File: config.mk
export PLATFORM = asap7
export DESIGN_NAME = snos_top
export DESIGN_NICKNAME = d
export VERILOG_FILES = /design/src/rtl/snos_pkg.sv /design/src/rtl/snos_act_mon.sv /design/src/rtl/snos_top.sv
export SDC_FILE = /design/constraint.sdc
export NUM_CORES = 1
export LEC_CHECK = 0
export ABC_CLOCK_PERIOD_IN_PS = 450
export BUFFER_PORTS_ARGS = -buffer_cell BUFx2_ASAP7_75t_R
export CAP_MARGIN = 20
export CORE_MARGIN = 3
export CORE_UTILIZATION = 50
export CORNER = WC
export DETAILED_ROUTE_END_ITERATION = 10
export GPL_TIMING_DRIVEN = 0
export HOLD_SLACK_MARGIN = 10.0
export PLACE_DENSITY_LB_ADDON = 0.08
export SYNTH_ARGS = -nofsm -noshare
export SYNTH_HDL_FRONTEND = slang
export SYNTH_SLANG_ARGS = --single-unit
File: constraint.sdc
# times in ps, capacitances in fF
create_clock -name clk -period 450 [get_ports clk]
set_clock_uncertainty 5 [all_clocks]
set_input_delay 22.5 -clock clk [delete_from_list [all_inputs] [get_ports clk]]
set_output_delay 22.5 -clock clk [all_outputs]
set_load 1 [all_outputs]
File: src/rtl/snos_pkg.sv
// Shared constants for the SNOS board glue: I2S bundle width, idle timeout default
// and the jumper-selected LED mode encoding.
package snos_pkg;

    localparam int I2S_BITS            = 3;      // {bck, lrck, data}
    localparam int DEFAULT_IDLE_CYCLES = 65536;

    typedef enum logic [1:0] {
        LED_OFF      = 2'b00,
        LED_BCK      = 2'b01,
        LED_BCK_MUTE = 2'b10,
        LED_BCK_PLL  = 2'b11
    } led_mode_t;

endpackage

File: src/rtl/snos_act_mon.sv
// Activity monitor: 2-FF synchronizer, edge detect and a timeout counter that
// reloads on each edge; active while the counter is non-zero.
module snos_act_mon
    import snos_pkg::*;
#(
    parameter int IDLE_CYCLES = DEFAULT_IDLE_CYCLES
) (
    input  logic clk,
    input  logic reset_mcu,
    input  logic din,
    output logic active
);

    localparam int CW = (IDLE_CYCLES > 2) ? $clog2(IDLE_CYCLES) : 1;
    localparam logic [CW-1:0] RELOAD = CW'(IDLE_CYCLES - 1);

    logic          s1, s2, prev;
    logic [CW-1:0] cnt;

    always_ff @(posedge clk) begin
        if (!reset_mcu) begin
            s1   <= 1'b0;
            s2   <= 1'b0;
            prev <= 1'b0;
            cnt  <= '0;
        end else begin
            s1   <= din;
            s2   <= s1;
            prev <= s2;
            // An edge in the same cycle as expiry still reloads.
            if (s2 != prev)
                cnt <= RELOAD;
            else if (cnt != '0)
                cnt <= cnt - CW'(1);
        end
    end

    assign active = (cnt != '0);

endmodule

File: src/rtl/snos_top.sv
// SNOS audio board glue: re-times MCU I2S into clk, maps MCU control to the DAC
// under jumper overrides, drives indicators/LEDs. Option: SNOS_MUTE_ON_IDLE_EN.
module snos_top
    import snos_pkg::*;
#(
    parameter int IDLE_CYCLES = DEFAULT_IDLE_CYCLES
) (
    input  logic        clk,
    input  logic        reset_mcu,
    input  logic [15:1] j,
    input  logic        mclk_in,
    output logic        mclk_out,
    output logic        pll_clk,
    input  logic        pll_clkout,
    output logic [1:0]  pll_s,
    input  logic        i2s_mcu_bck,
    input  logic        i2s_mcu_lrck,
    input  logic        i2s_mcu_data,
    output logic        i2s_dac_bck,
    output logic        i2s_dac_lrck,
    output logic        i2s_dac_data,
    output logic        i2s_dac_data_r,
    input  logic        mcu_44_48,
    input  logic        mcu_mute,
    input  logic        mcu_dsd_on,
    input  logic        mcu_dac_reset,
    input  logic        mcu_p_d,
    input  logic [1:0]  mcu_f,
    input  logic        mcu_bit_6,
    input  logic        mcu_bit_8,
    input  logic        mcu_bit_10,
    input  logic        mcu_d5,
    input  logic        mcu_d7,
    input  logic        mcu_d9,
    output logic        dac_44_48,
    output logic        dac_mute,
    output logic        dac_dsd,
    output logic        dac_reset,
    output logic [1:0]  dac_f,
    output logic        p_d,
    output logic        bit_6,
    output logic        bit_8,
    output logic        bit_10,
    output logic        d_5,
    output logic        d_7,
    output logic        d_9,
    output logic        p_x8,
    output logic [2:1]  led
);

    logic [I2S_BITS-1:0] i2s_s1, i2s_s2;
    logic                bck_active, pll_active;
    logic [1:0]          f_next;
    logic                mute_next;
    logic [2:1]          led_next;
    logic                unused_jumper;

    assign mclk_out      = mclk_in;
    assign pll_clk       = mclk_in;
    assign unused_jumper = j[13];

    snos_act_mon #(.IDLE_CYCLES(IDLE_CYCLES)) u_bck_mon (
        .clk       (clk),
        .reset_mcu (reset_mcu),
        .din       (i2s_mcu_bck),
        .active    (bck_active)
    );

    snos_act_mon #(.IDLE_CYCLES(IDLE_CYCLES)) u_pll_mon (
        .clk       (clk),
        .reset_mcu (reset_mcu),
        .din       (pll_clkout),
        .active    (pll_active)
    );

    always_comb begin
        f_next    = (mcu_f < j[4:3]) ? mcu_f : j[4:3];
`ifdef SNOS_MUTE_ON_IDLE_EN
        mute_next = mcu_mute | ~j[1] | ~bck_active;
`else
        mute_next = mcu_mute | ~j[1];
`endif
        case (led_mode_t'(j[12:11]))
            LED_BCK_PLL:  led_next = {pll_active, bck_active};
            LED_BCK_MUTE: led_next = {mute_next, bck_active};
            LED_BCK:      led_next = {2{bck_active}};
            default:      led_next = 2'b00;
        endcase
    end

    always_ff @(posedge clk) begin
        if (!reset_mcu) begin
            i2s_s1         <= '0;
            i2s_s2         <= '0;
            i2s_dac_bck    <= 1'b0;
            i2s_dac_lrck   <= 1'b0;
            i2s_dac_data   <= 1'b0;
            i2s_dac_data_r <= 1'b0;
            dac_mute       <= 1'b1;
            dac_dsd        <= 1'b1;
            dac_reset      <= 1'b0;
            dac_f          <= 2'b00;
            dac_44_48      <= 1'b0;
            pll_s          <= 2'b00;
            p_d            <= 1'b0;
            bit_6          <= 1'b0;
            bit_8          <= 1'b0;
            bit_10         <= 1'b0;
            d_5            <= 1'b0;
            d_7            <= 1'b0;
            d_9            <= 1'b0;
            p_x8           <= 1'b0;
            led            <= 2'b00;
        end else begin
            i2s_s1         <= {i2s_mcu_bck, i2s_mcu_lrck, i2s_mcu_data};
            i2s_s2         <= i2s_s1;
            i2s_dac_bck    <= i2s_s2[2];
            i2s_dac_lrck   <= i2s_s2[1];
            // Open j[15] lets audio through; fitted jumper silences both data lines.
            i2s_dac_data   <= i2s_s2[0] & j[15];
            i2s_dac_data_r <= i2s_s2[0] & i2s_s2[1] & j[15];
            dac_mute       <= mute_next;
            dac_dsd        <= j[2] ? mcu_dsd_on : 1'b1;
            dac_reset      <= mcu_dac_reset ^ j[6];
            dac_f          <= f_next;
            dac_44_48      <= j[5] & mcu_44_48;
            pll_s          <= j[14] ? 2'b00 : f_next;
            p_d            <= mcu_p_d;
            bit_6          <= mcu_bit_6 & j[7];
            bit_8          <= mcu_bit_8 & j[8];
            bit_10         <= mcu_bit_10 & j[9];
            d_5            <= mcu_d5;
            d_7            <= mcu_d7;
            d_9            <= mcu_d9;
            p_x8           <= j[10] & (f_next == 2'b11);
            led            <= led_next;
        end
    end

endmodule

### After elaboration in Yosys (flattened, before gate mapping)

Index checks and enable logic that the tools add are counted.

* output and inout port bits: 24
* register bits: 66
* word-level logic and storage cells: 62

* multiplexer cells: 6
* reduce and logical (&&, ||, !) cells: 6
* add/subtract/negate cells: 2
* eq/ne operators: 6
* magnitude comparators: 1
* bitwise logic cells: 12

Operators by type and width (number)
* 2-to-1 mux 16 bit: 4
* nonzero test 16 bit: 2
* subtractor 16 x 1 -> 16 bit (second input constant): 2
* AND 1 bit: 8
* == test 2 bit (second input constant): 3
* case mux 2 bit (3 select lines): 1
* nonzero test 2 bit: 2
* == test 2 x 1 -> 1 bit (second input constant): 1
* less-than comparator 2 bit: 1
* 2-to-1 mux 2 bit: 1
* != test 1 bit: 2
* NOT 1 bit: 2
* AND reduction 2 bit: 1
* OR reduction 2 bit: 1
* bitwise OR 1 bit: 1
* XOR 1 bit: 1

### Longest topological paths before layout

Gate-level depths: netlist of the first run.

* depth after elaboration: 4
* gate-level depth with buffers: 7
* depth with buffers taken out: 4

### Hierarchy

A second synthesis of the first run with hierarchy kept.

* cells, all modules: 336
* area total of the unflattened synthesis: 44.688 um^2

By module, submodules not included
* snos_act_mon: cells an instance 116, sequential area each 5.540 um^2, instances 2, area each 15.469 um^2
* snos_top: cells an instance 104, sequential area each 8.165 um^2, instances 1, area each 13.749 um^2

### Least setup slack after synthesis of the first run

Ideal clock, no wire load.

* kind: reg-to-reg
* start point: register u_pll_mon.cnt[12]
* end point: register u_pll_mon.cnt[13]
* arrival time: 409.4 ps
* setup slack: 27.6 ps
* stages on the path, launching flop included: 7
* library setup time: 7.9 ps
* data required time: 437.1 ps
* period minus slack after synthesis: 422.4 ps
* cells stage by stage: DFFHQNx1 > AND5x1 > OR5x1 > BUFx6f > OR5x1 > OA211x2 > BUFx6f

* word-level cells in the longest chain between the ends: 3
* elaborated cells between the ends (all ways): 5
* those cells by class: add/sub: 1; mux: 2; reduce/logical: 2

RTL lines
* start: declaration: line snos_act_mon.sv:18 `logic [CW-1:0] cnt;`
* start signal: assignment: line snos_act_mon.sv:34 `cnt <= cnt - CW'(1);`
* subtractor 16 x 1 -> 16 bit: line snos_act_mon.sv:34
* 2-to-1 mux 16 bit: line snos_act_mon.sv:33 `else if (cnt != '0)`
* 2-to-1 mux 16 bit: line snos_act_mon.sv:31 `if (s2 != prev)`

Several ways; a longest one is shown, not always the timed one. The select of a mux whose other input is x is not followed.
A chain may end at the register's enable or synchronous reset.

### Worst setup path in the final report of the first run

Same ends and word-level chain as after synthesis.

==> flow_metrics.tcl, run 1 <==
set metrics [dict create \
    synth_cell_types 28 \
    hold_class "in2reg" \
    vias_per_cell 6.090 \
    grt.total_usage 0.05298 \
    seq_area_frac_synth 0.4235 \
    grt_start_max_net_pins 12 \
    syn_area_um2 43.38 \
    ctsResizeCount 0 \
    setup_slack_ps 13.24 \
    hpwl_um 667.4 \
    critical_path_arrival_ps 532 \
    n_antenna_cell 0 \
    synth_top_flop_cell "DFFHQNx1" \
    drc 0 \
    clockRootBuffer "BUFx2" \
    num_rows 33 \
    worst_pin_slew_ps 165.3 \
    cts_tree "done" \
    crit_slowest_cell "DFFHQNx1" \
    slowest_delay_ps 108 \
    ios 59 \
    worstPathRequired_ps 545 \
    path_delay_family "simple AND/OR/NAND/NOR gates" \
    synth_cells 339 \
    place_ws_ps 11.63 \
    hold_violations 0 \
    cts_made_buffers 9 \
    regToRegSetupSlack_ps 13 \
    rsz0062_at_grt "no" \
    wire_per_inst_um 1.825 \
    end_kind "flip-flop" \
    first_global_vias 3404 \
    syn_nets 374 \
    avgSynthCellArea_um2 0.1280 \
    clk_pin_slew_ps 56 \
    firstDrtPassIters 4 \
    dieArea_um2 234.5 \
    ys_warn_count 1 \
    relSlewSlack 0.4834 \
    multi_input_area_um2 19.97 \
    grt_pass1_wl_um 1586 \
    worstPathMaxFanout 7 \
    ir_drop_mv 1.896 \
    ys_ff_latch 63 \
    cts_max_level 3 \
    fmaxAchievable_ghz 2.290 \
    ys_async_sr_fraction 0 \
    ant_nets 0 \
    nFillCells 427 \
    start_util 0.5241 \
    slew_violations 0 \
    stdcell_count 577 \
    placedCellCount 461 \
    grt_overflow 0 \
    cp-start-kind "flip-flop" \
    clockBufferDepth 2 \
    crit_type "reg2reg" \
    regArea_um2 18.37 \
    drive_gt1_frac 0.5205 \
    crit_chain "AND5x1 > OR5x1 > BUFx6f > OR5x1 > OA211x2 > BUFx6f" \
    p_per_area_nw_per_um2 6489 \
    port_buffers 56 \
    power_leakage_nw 706.5 \
    worst-path-buf-inv 2 \
    clock_sink_count 63 \
    fp.dieH_um 15.31 \
    period_minus_slack_ps 436.8 \
    clock_latency_ps 96 \
    die_w_um 15.31 \
    area_delta_synth_final_pct 34.28 \
    tns_ps 0 \
    placeableCoreArea_um2 82.76 \
    whs_ps 18.01 \
    routed-via-count 3514 \
    setup_violations 0 \
    wl_um 1053 \
    finalWeightedCongestion 0.5415 \
    max_cap_violations 0 \
    run_status "completed" \
    fin_crit_sh 0.9706 \
    drt_iter0_markers 67 \
    final_nets 541 \
]
-- cells by family after synthesis --
logic type	Yosys count	synth area share
DFF	63	0.4235
buffers and inverters	82	0.1160
AOI/OAI and AO/OA	52	0.1334
and+or+nand+nor	137	0.3086
xor gates and xnor gates	5	0.01849
-- cells in the final DEF (no fill, tap or decap), drive strengths merged, types with 7 or more instances in the layout --
| master | instances |
|---|---|
| INV | 50 |
| DFFHQN | 63 |
| NAND2 | 24 |
| OA211 | 19 |
| NAND3 | 8 |
| NOR2 | 18 |
| OR4 | 10 |
| AND4 | 14 |
| AND2 | 20 |
| AO21 | 9 |
| AND3 | 24 |
| OR5 | 9 |
| BUF | 204 |
| OA21 | 11 |
| OAI21 | 7 |
-- stage by stage --
| stage | utilization | power, W | area [µm²] |
|---|---|---|---|
| 3_3_place_gp | 0.5967 | 0.0002782 | 49.38 |
| 3_5_place_dp | 0.5967 | 0.0002792 | 49.38 |
| 6_report | 0.7038 | 0.0003779 | 58.25 |
| 4_1_cts | 0.6896 | 0.0003729 | 57.07 |
| 2_1_floorplan | - | 0.0002624 | 43.38 |
| 5_1_grt | 0.7038 | 0.0003903 | 58.25 |
-- synthesized netlist by cell type, types with 9 or more instances --
library cell   n  area, µm²
OR5x1          9      1.050
INVx1         47      2.056
AND4x1        13      1.327
OA21x2        11      1.123
AND3x1        24      2.100
NOR2x1        18      1.575
BUFx2         26      1.895
OA211x2       19      2.216
AND2x2        20      1.750
AO21x1         9     0.7873
NAND2x1       24      2.100
DFFHQNx1      63      18.37
-- what timing repair did --
action / in CTS / in global routing
endpoints found under the hold margin: 28 / 3
hold buffers: 83 / 5
pin swaps: 0 / 0
setup endpoints to repair: 2 / 5
cloned: 0 / 0
setup buffers: 1 / 11
-- power breakdown --
part	internal (W)	total, W	switching [W]
Sequential	0.000150	0.000162	0.0000122
Combinational	0.0000681	0.000127	0.0000587
Clock	0.0000394	0.0000885	0.0000491
-- worst paths after layout --
kind,end,from,cells past startpoint
max,u_pll_mon.cnt[13],u_pll_mon.cnt[12],6
min,p_x8,mcu_f[0],5
max reg2reg,u_pll_mon.cnt[13],u_pll_mon.cnt[12],6
min reg2reg,u_pll_mon.s2,u_pll_mon.s1,1
-- sequential cells by signal, summed over array words and instances, names as in the netlist, 2 cells and up --
register / cells
led: 2
u_pll_mon.cnt: 16
u_bck_mon.cnt: 16
dac_f: 2
i2s_s2: 3
i2s_s1: 3
pll_s: 2
-- layout make-up --
type / count / share of cell area
timing repair buffer: 156 / 0.1955
clock buffer: 13 / 0.02228
multi-input combinational: 194 / 0.3429
buffer: 35 / 0.05106
tap: 66 / 0.03304
inverter: 47 / 0.03529
clock inverter: 3 / 0.004506
sequential: 63 / 0.3154
-- tightest hold or removal path, delay by kind of cell --
family / cells / cell delay, ps
AND/OR/NAND/NOR: 1 / 21
buffers and inverters: 4 / 106
-- routing by layer --
layer	GRT usage	vias to the layer above	wire length (µm)
M6	0	0	0
M2	0.09493	1825	345
M3	0.1128	167	535
M4	0.02001	54	80
M5	0.02963	0	92
M7	0	-	0
M1	-	1468	-
No activity file was read; power rests on OpenSTA's default activity.
==> inputs of run 2 (changes only) <==
--- a/config.mk
+++ b/config.mk
@@ -6,12 +6,14 @@
 export NUM_CORES = 1
 export LEC_CHECK = 0
 export ABC_CLOCK_PERIOD_IN_PS = 450
-export BUFFER_PORTS_ARGS = -buffer_cell BUFx2_ASAP7_75t_R
 export CAP_MARGIN = 20
+export CORE_ASPECT_RATIO = 0.7
 export CORE_MARGIN = 3
 export CORE_UTILIZATION = 50
 export CORNER = WC
+export CTS_CLUSTER_DIAMETER = 8
 export DETAILED_ROUTE_END_ITERATION = 10
+export DONT_BUFFER_PORTS = 1
 export GPL_TIMING_DRIVEN = 0
 export HOLD_SLACK_MARGIN = 10.0
 export PLACE_DENSITY_LB_ADDON = 0.08
==> run 2 against run 1 <==
  * First-iteration DRC count rose by 10%
  * Maximum frequency fell by 0.48%
  * Largest power group unchanged
  * Critical endpoint is now u_bck_mon.cnt[5]
  * Combinational power fell by 5%
==> flow_metrics.tcl, run 2 (synthesis gave the netlist of run 1 again) <==
set metrics [dict create \
    p_int_w 0.0002826 \
    ios 59 \
    dieArea_um2 236.3 \
    largestRegisters "u_bck_mon.cnt: 16 flops, u_pll_mon.cnt: 16 flops" \
    finalWeightedCongestion 0.5394 \
    period_minus_slack_ps 438.9 \
    first_global_vias 3076 \
    pwr-share-clk 0.299 \
    p_sw_w 0.0001220 \
    start_util 0.5375 \
    ant_nets 0 \
    pwr-share-seq 0.403 \
    num_rows 27 \
    setup_violations 0 \
    wl_m3_um 409 \
    post_dp_cell_area_um2 44.95 \
    worstPathMaxFanout 10 \
    drive_gt1_frac 0.4696 \
    rsz0062_at_grt "no" \
    drc 0 \
    vias_per_cell 6.521 \
    placeableCoreArea_um2 80.70 \
    wl_um 1043 \
    end_kind "flip-flop" \
    worst_pin_slew_ps 181.2 \
    clockRootBuffer "BUFx4" \
    die_w_um 17.13 \
    p_per_area_nw_per_um2 7388 \
    hold_violations 0 \
    port_buffers 0 \
    most-common-layout-cells "BUFx2, DFFHQNx1, INVx1, AND3x1, NAND2x1" \
    grt_pass1_wl_um 1609 \
    max_cap_violations 0 \
    clock_latency_ps 92 \
    stdcell_count 514 \
    slowest_delay_ps 108 \
    grt.total_usage 0.05352 \
    fmaxAchievable_ghz 2.279 \
    n_antenna_cell 0 \
    wl_m2_um 451 \
    cts_tree "done" \
    worstPathRequired_ps 534 \
    routed-via-count 3352 \
    fp.dieH_um 13.79 \
    fin_crit_sh 0.9753 \
    relSlewSlack 0.4339 \
    critical_path_arrival_ps 523 \
    clock_sink_count 63 \
    crit_chain "AND4x1 > BUFx3 > AND4x2 > BUFx6f > NOR2x1 > OA211x2 > BUFx2" \
    hold_class "in2reg" \
    crit_slowest_cell "DFFHQNx1" \
    crit_type "reg2reg" \
    fin_util 0.6799 \
    hpwl_um 654.3 \
    p_sw_frac 0.3010 \
    grt_start_max_net_pins 13 \
    ir_drop_mv 5.366 \
    slew_violations 0 \
    cp-start-kind "flip-flop" \
    grt_overflow 0 \
    final_nets 490 \
    firstDrtPassIters 4 \
    fin_area_um2 54.86 \
    wire_per_inst_um 2.029 \
    wl_m4_um 169 \
    run_status "completed" \
    routed.top_layer "M5" \
    clk_pin_slew_ps 36 \
    drt_iter0_markers 74 \
    placedCellCount 393 \
    clockBufferDepth 2 \
    area_delta_synth_final_pct 26.49 \
    cts_made_buffers 9 \
    power_frac_comb 0.298 \
    tns_ps 0 \
    cts_max_level 3 \
    layout_commonest_cell "BUFx2" \
    power_leakage_nw 672.8 \
]
[run 2: changes by cell type in the layout (fill, tap and decap cells not counted), sizes merged]
cell,change
BUF,-52
INV,+1
[run 2: cell type report]
class / count / area [µm²]
Buffer: 35 / 2.974
Clock buffer: 12 / 1.866
Clock inverter: 4 / 0.3791
Fill cell: 358 / 25.84
Inverter: 47 / 2.056
Multi-Input combinational cell: 194 / 19.99
Sequential cell: 63 / 18.37
Tap cell: 54 / 1.575
Timing Repair Buffer: 105 / 7.655
[run 2: stage by stage]
| step | worst slack, ps | hold WS, ps | power, W |
|---|---|---|---|
| 2_1_floorplan | 27.65 | 20.79 | 0.0002624 |
| 3_3_place_gp | 7.949 | 21.80 | 0.0002721 |
| 3_5_place_dp | 8.459 | 21.86 | 0.0002730 |
| 4_1_cts | 1.279 | 11.94 | 0.0004012 |
| 5_1_grt | 2.240 | 11.94 | 0.0004174 |
| 6_report | 11.13 | 15.26 | 0.0004053 |
[run 2: worst max-delay path, delay by kind of cell, from the launching register on]
family,cells,cell delay [ps]
and+or+nand+nor,3,152
buffers and inverters,3,113
DFF,1,108
AOI/OAI and AO/OA,1,54
[run 2: repair_timing]
action	in CTS	in global routing
setup buffers	0	11
hold buffers	94	0
resized for setup	0	1
endpoints found under the hold margin	31	0
setup endpoints to repair	0	5
[run 2: routing by layer]
layer | vias to the layer above | track usage
M1 | 1366 | -
M2 | 1754 | 0.1213
M3 | 211 | 0.08627
M4 | 21 | 0.04593
M5 | 0 | 0.01030
M6 | 0 | 0
M7 | - | 0
[run 2: path summary, 6_finish.rpt]
check	cells past startpoint	to	startpoint	slack, ps
worst max-delay path	7	u_bck_mon.cnt[5]	u_bck_mon.cnt[4]	11
worst min-delay path	4	dac_dsd	mcu_dsd_on	15
worst max register to register	7	u_bck_mon.cnt[5]	u_bck_mon.cnt[4]	11
worst min register to register	1	i2s_s2[2]	i2s_s1[2]	67
[run 2: power by group through the flow]
stage / Combinational (W) / Clock (W) / Sequential [W]
6_report: 0.000121 / 0.000121 / 0.000164
5_1_grt: 0.000127 / 0.000126 / 0.000165
4_1_cts: 0.000114 / 0.000122 / 0.000164
3_3_place_gp: 0.000103 / 0 / 0.000169
2_1_floorplan: 0.0000950 / 0 / 0.000167
3_5_place_dp: 0.000104 / 0 / 0.000169
==> inputs of run 3 (changes only) <==
--- a/config.mk
+++ b/config.mk
@@ -5,6 +5,7 @@
 export SDC_FILE = /design/constraint.sdc
 export NUM_CORES = 1
 export LEC_CHECK = 0
+export ABC_AREA = 1
 export ABC_CLOCK_PERIOD_IN_PS = 450
 export CAP_MARGIN = 20
 export CORE_ASPECT_RATIO = 0.7
==> run 3 against run 2 <==
  * Register-to-register slack improved by 44 ps
  * Worst setup slack better by 44 ps
  * Die area grew 0.98%
  * Flip-flop and latch count stayed put
  * Core utilization decreased by 2.6 points
  * Sequential power rose by 4%
  * Global-route usage down 0.64 points
  * Highest routed layer unchanged
==> flow_metrics.tcl, run 3 <==
set metrics [dict create \
    ios 59 \
    seq_area_frac_synth 0.4168 \
    max_cap_violations 0 \
    whs_ps 14.03 \
    vias_per_cell 5.857 \
    fmaxAchievable_ghz 2.531 \
    drt_iter0_markers 60 \
    setup_slack_ps 54.85 \
    clockBufferDepth 2 \
    cts_tree "done" \
    grt_pass1_wl_um 1437 \
    start_util 0.5216 \
    ant_nets 0 \
    path_delay_family "simple AND/OR/NAND/NOR gates" \
    regToRegSetupSlack_ps 55 \
    crit_chain "NAND2x2 > NOR2x2 > NAND2x2 > INVx2 > AND3x2 > NAND2x2 > INVx3 > NOR3x2" \
    routed.top_layer "M5" \
    fp.dieH_um 13.86 \
    ys_ff_latch 63 \
    ys_async_sr_fraction 0 \
    wire_per_inst_um 1.832 \
    die_w_um 17.22 \
    firstDrtPassIters 4 \
    cts_made_buffers 9 \
    cp-endpoint "u_bck_mon.cnt[14]" \
    first_global_vias 2905 \
    area_delta_synth_final_pct 25.41 \
    fin_crit_sh 0.8781 \
    relSlewSlack 0.6055 \
    tns_ps 0 \
    cts-hold-fix-buffers 96 \
    slew_violations 0 \
    placedCellCount 375 \
    dieArea_um2 238.6 \
    hold_violations 0 \
    synth_top_flop_cell "DFFHQNx1" \
    crit_type "reg2reg" \
    ir_drop_mv 4.998 \
    path_common_cell "NAND2x2" \
    worstPathMaxFanout 6 \
    setup_violations 0 \
    reg2regPathDepth 8 \
    cp-start-kind "flip-flop" \
    routed-via-count 2858 \
    wl_m4_um 157 \
    hold_class "in2reg" \
    syn_area_um2 44.08 \
    synth_area_leaders "DFFHQNx1, INVx1, AOI211x1" \
    synth_most_common_cell "DFFHQNx1" \
    clock_latency_ps 90 \
    period_minus_slack_ps 395.2 \
    p_per_area_nw_per_um2 8058 \
    slowest_delay_ps 104 \
    most-common-layout-cells "BUFx2, DFFHQNx1, INVx1, AND2x2, NOR2x1" \
    stdcell_count 488 \
    critical_path_arrival_ps 462 \
    clock_sink_count 63 \
    hpwl_um 615.2 \
    grt.total_usage 0.04712 \
    n_antenna_cell 0 \
    ys_warn_count 1 \
    synth_top_cell_by_area "DFFHQNx1" \
    end_kind "flip-flop" \
    worstPathRequired_ps 517 \
    worst-path-buf-inv 2 \
    place_ws_ps 51.62 \
    grt_start_max_net_pins 13 \
    drc 0 \
    synth_top_area_share 0.4168 \
    wl_m2_um 333 \
    ctsResizeCount 0 \
    layout_commonest_cell "BUFx2" \
    final_nets 462 \
    crit_slowest_cell "DFFHQNx1" \
    synth_common_cells "DFFHQNx1, INVx1, AND2x2, NOR2x1, AOI21x1" \
    fin_total_pwr_w 0.0004454 \
    rr_startpoint "u_bck_mon.cnt[0]" \
    crit_start "u_bck_mon.cnt[0]" \
    synth_cells 319 \
    num_rows 28 \
    avgSynthCellArea_um2 0.1382 \
    rsz0062_at_grt "no" \
    wl_um 894 \
    syn_nets 354 \
    port_buffers 0 \
    critical_path_depth 8 \
    drive_gt1_frac 0.4676 \
    clockRootBuffer "BUFx4" \
    wl_m3_um 375 \
    finalWeightedCongestion 0.5222 \
    clk_pin_slew_ps 35 \
    cts_max_level 3 \
    synth_cell_types 33 \
    largestRegisters "u_bck_mon.cnt: 16 flops, u_pll_mon.cnt: 16 flops" \
    placeableCoreArea_um2 84.51 \
    cts_setup_buffers 0 \
    worst_pin_slew_ps 126.2 \
    power_leakage_nw 648.1 \
    grt_overflow 0 \
    r2r_end "u_bck_mon.cnt[14]" \
    run_status "completed" \
]
[run 3: how the worst min path moves through the flow]
stage                     depth (start not counted)   endpoint           from  slack (ps)
after floorplan                                   1       p_x8          j[10]          21
after global placement                            1      bit_6      mcu_bit_6          22
after detailed placement                          1     bit_10     mcu_bit_10          22
after CTS                                         5  dac_reset           j[6]          11
after global routing                              4  dac_reset  mcu_dac_reset          11
final                                             5  dac_reset  mcu_dac_reset          14
[run 3: final cells by class]
class                           instances  area, µm²
Clock inverter                          3     0.2916
Clock buffer                           13      2.202
Timing Repair Buffer                   97      7.071
Multi-Input combinational cell        186      22.16
Buffer                                 11     0.8748
Sequential cell                        63      18.37
Inverter                               59      2.668
Tap cell                               56      1.633
Fill cell                             413      29.23
[run 3: report_power, final]
part	internal [W]	leakage, nW	switching (W)
clock network	0.0000807	48.1	0.0000517
registers	0.000155	177	0.0000156
logic	0.0000694	423	0.0000724
[run 3: cells by family after synthesis]
| kind of cell | synth area share |
|---|---|
| AND/OR/NAND/NOR | 0.2782 |
| flip-flops | 0.4168 |
| XOR/XNOR | 0.05822 |
| AO/OA/AOI/OAI | 0.1664 |
| buffers and inverters | 0.08038 |
[run 3: layer usage]
layer	vias up	global-route usage
M1	1214	-
M2	1476	0.08972
M3	131	0.08241
M4	37	0.04770
M5	0	0.01283
M6	0	0
M7	-	0
[run 3: per-stage QoR]
stage / utilization / area (µm²)
CTS: 0.6532 / 55.20
floorplan: - / 44.08
finish: 0.6541 / 55.27
global route: 0.6541 / 55.27
detailed placement: 0.5409 / 45.71
global placement: 0.5409 / 45.71
[run 3: worst register-to-register path, stage delays in order (launching register included)]
cell and delay, ps:
DFFHQNx1 104, NAND2x2 47, NOR2x2 40, NAND2x2 38
INVx2 21, AND3x2 32, NAND2x2 31, INVx3 36
NOR3x2 24
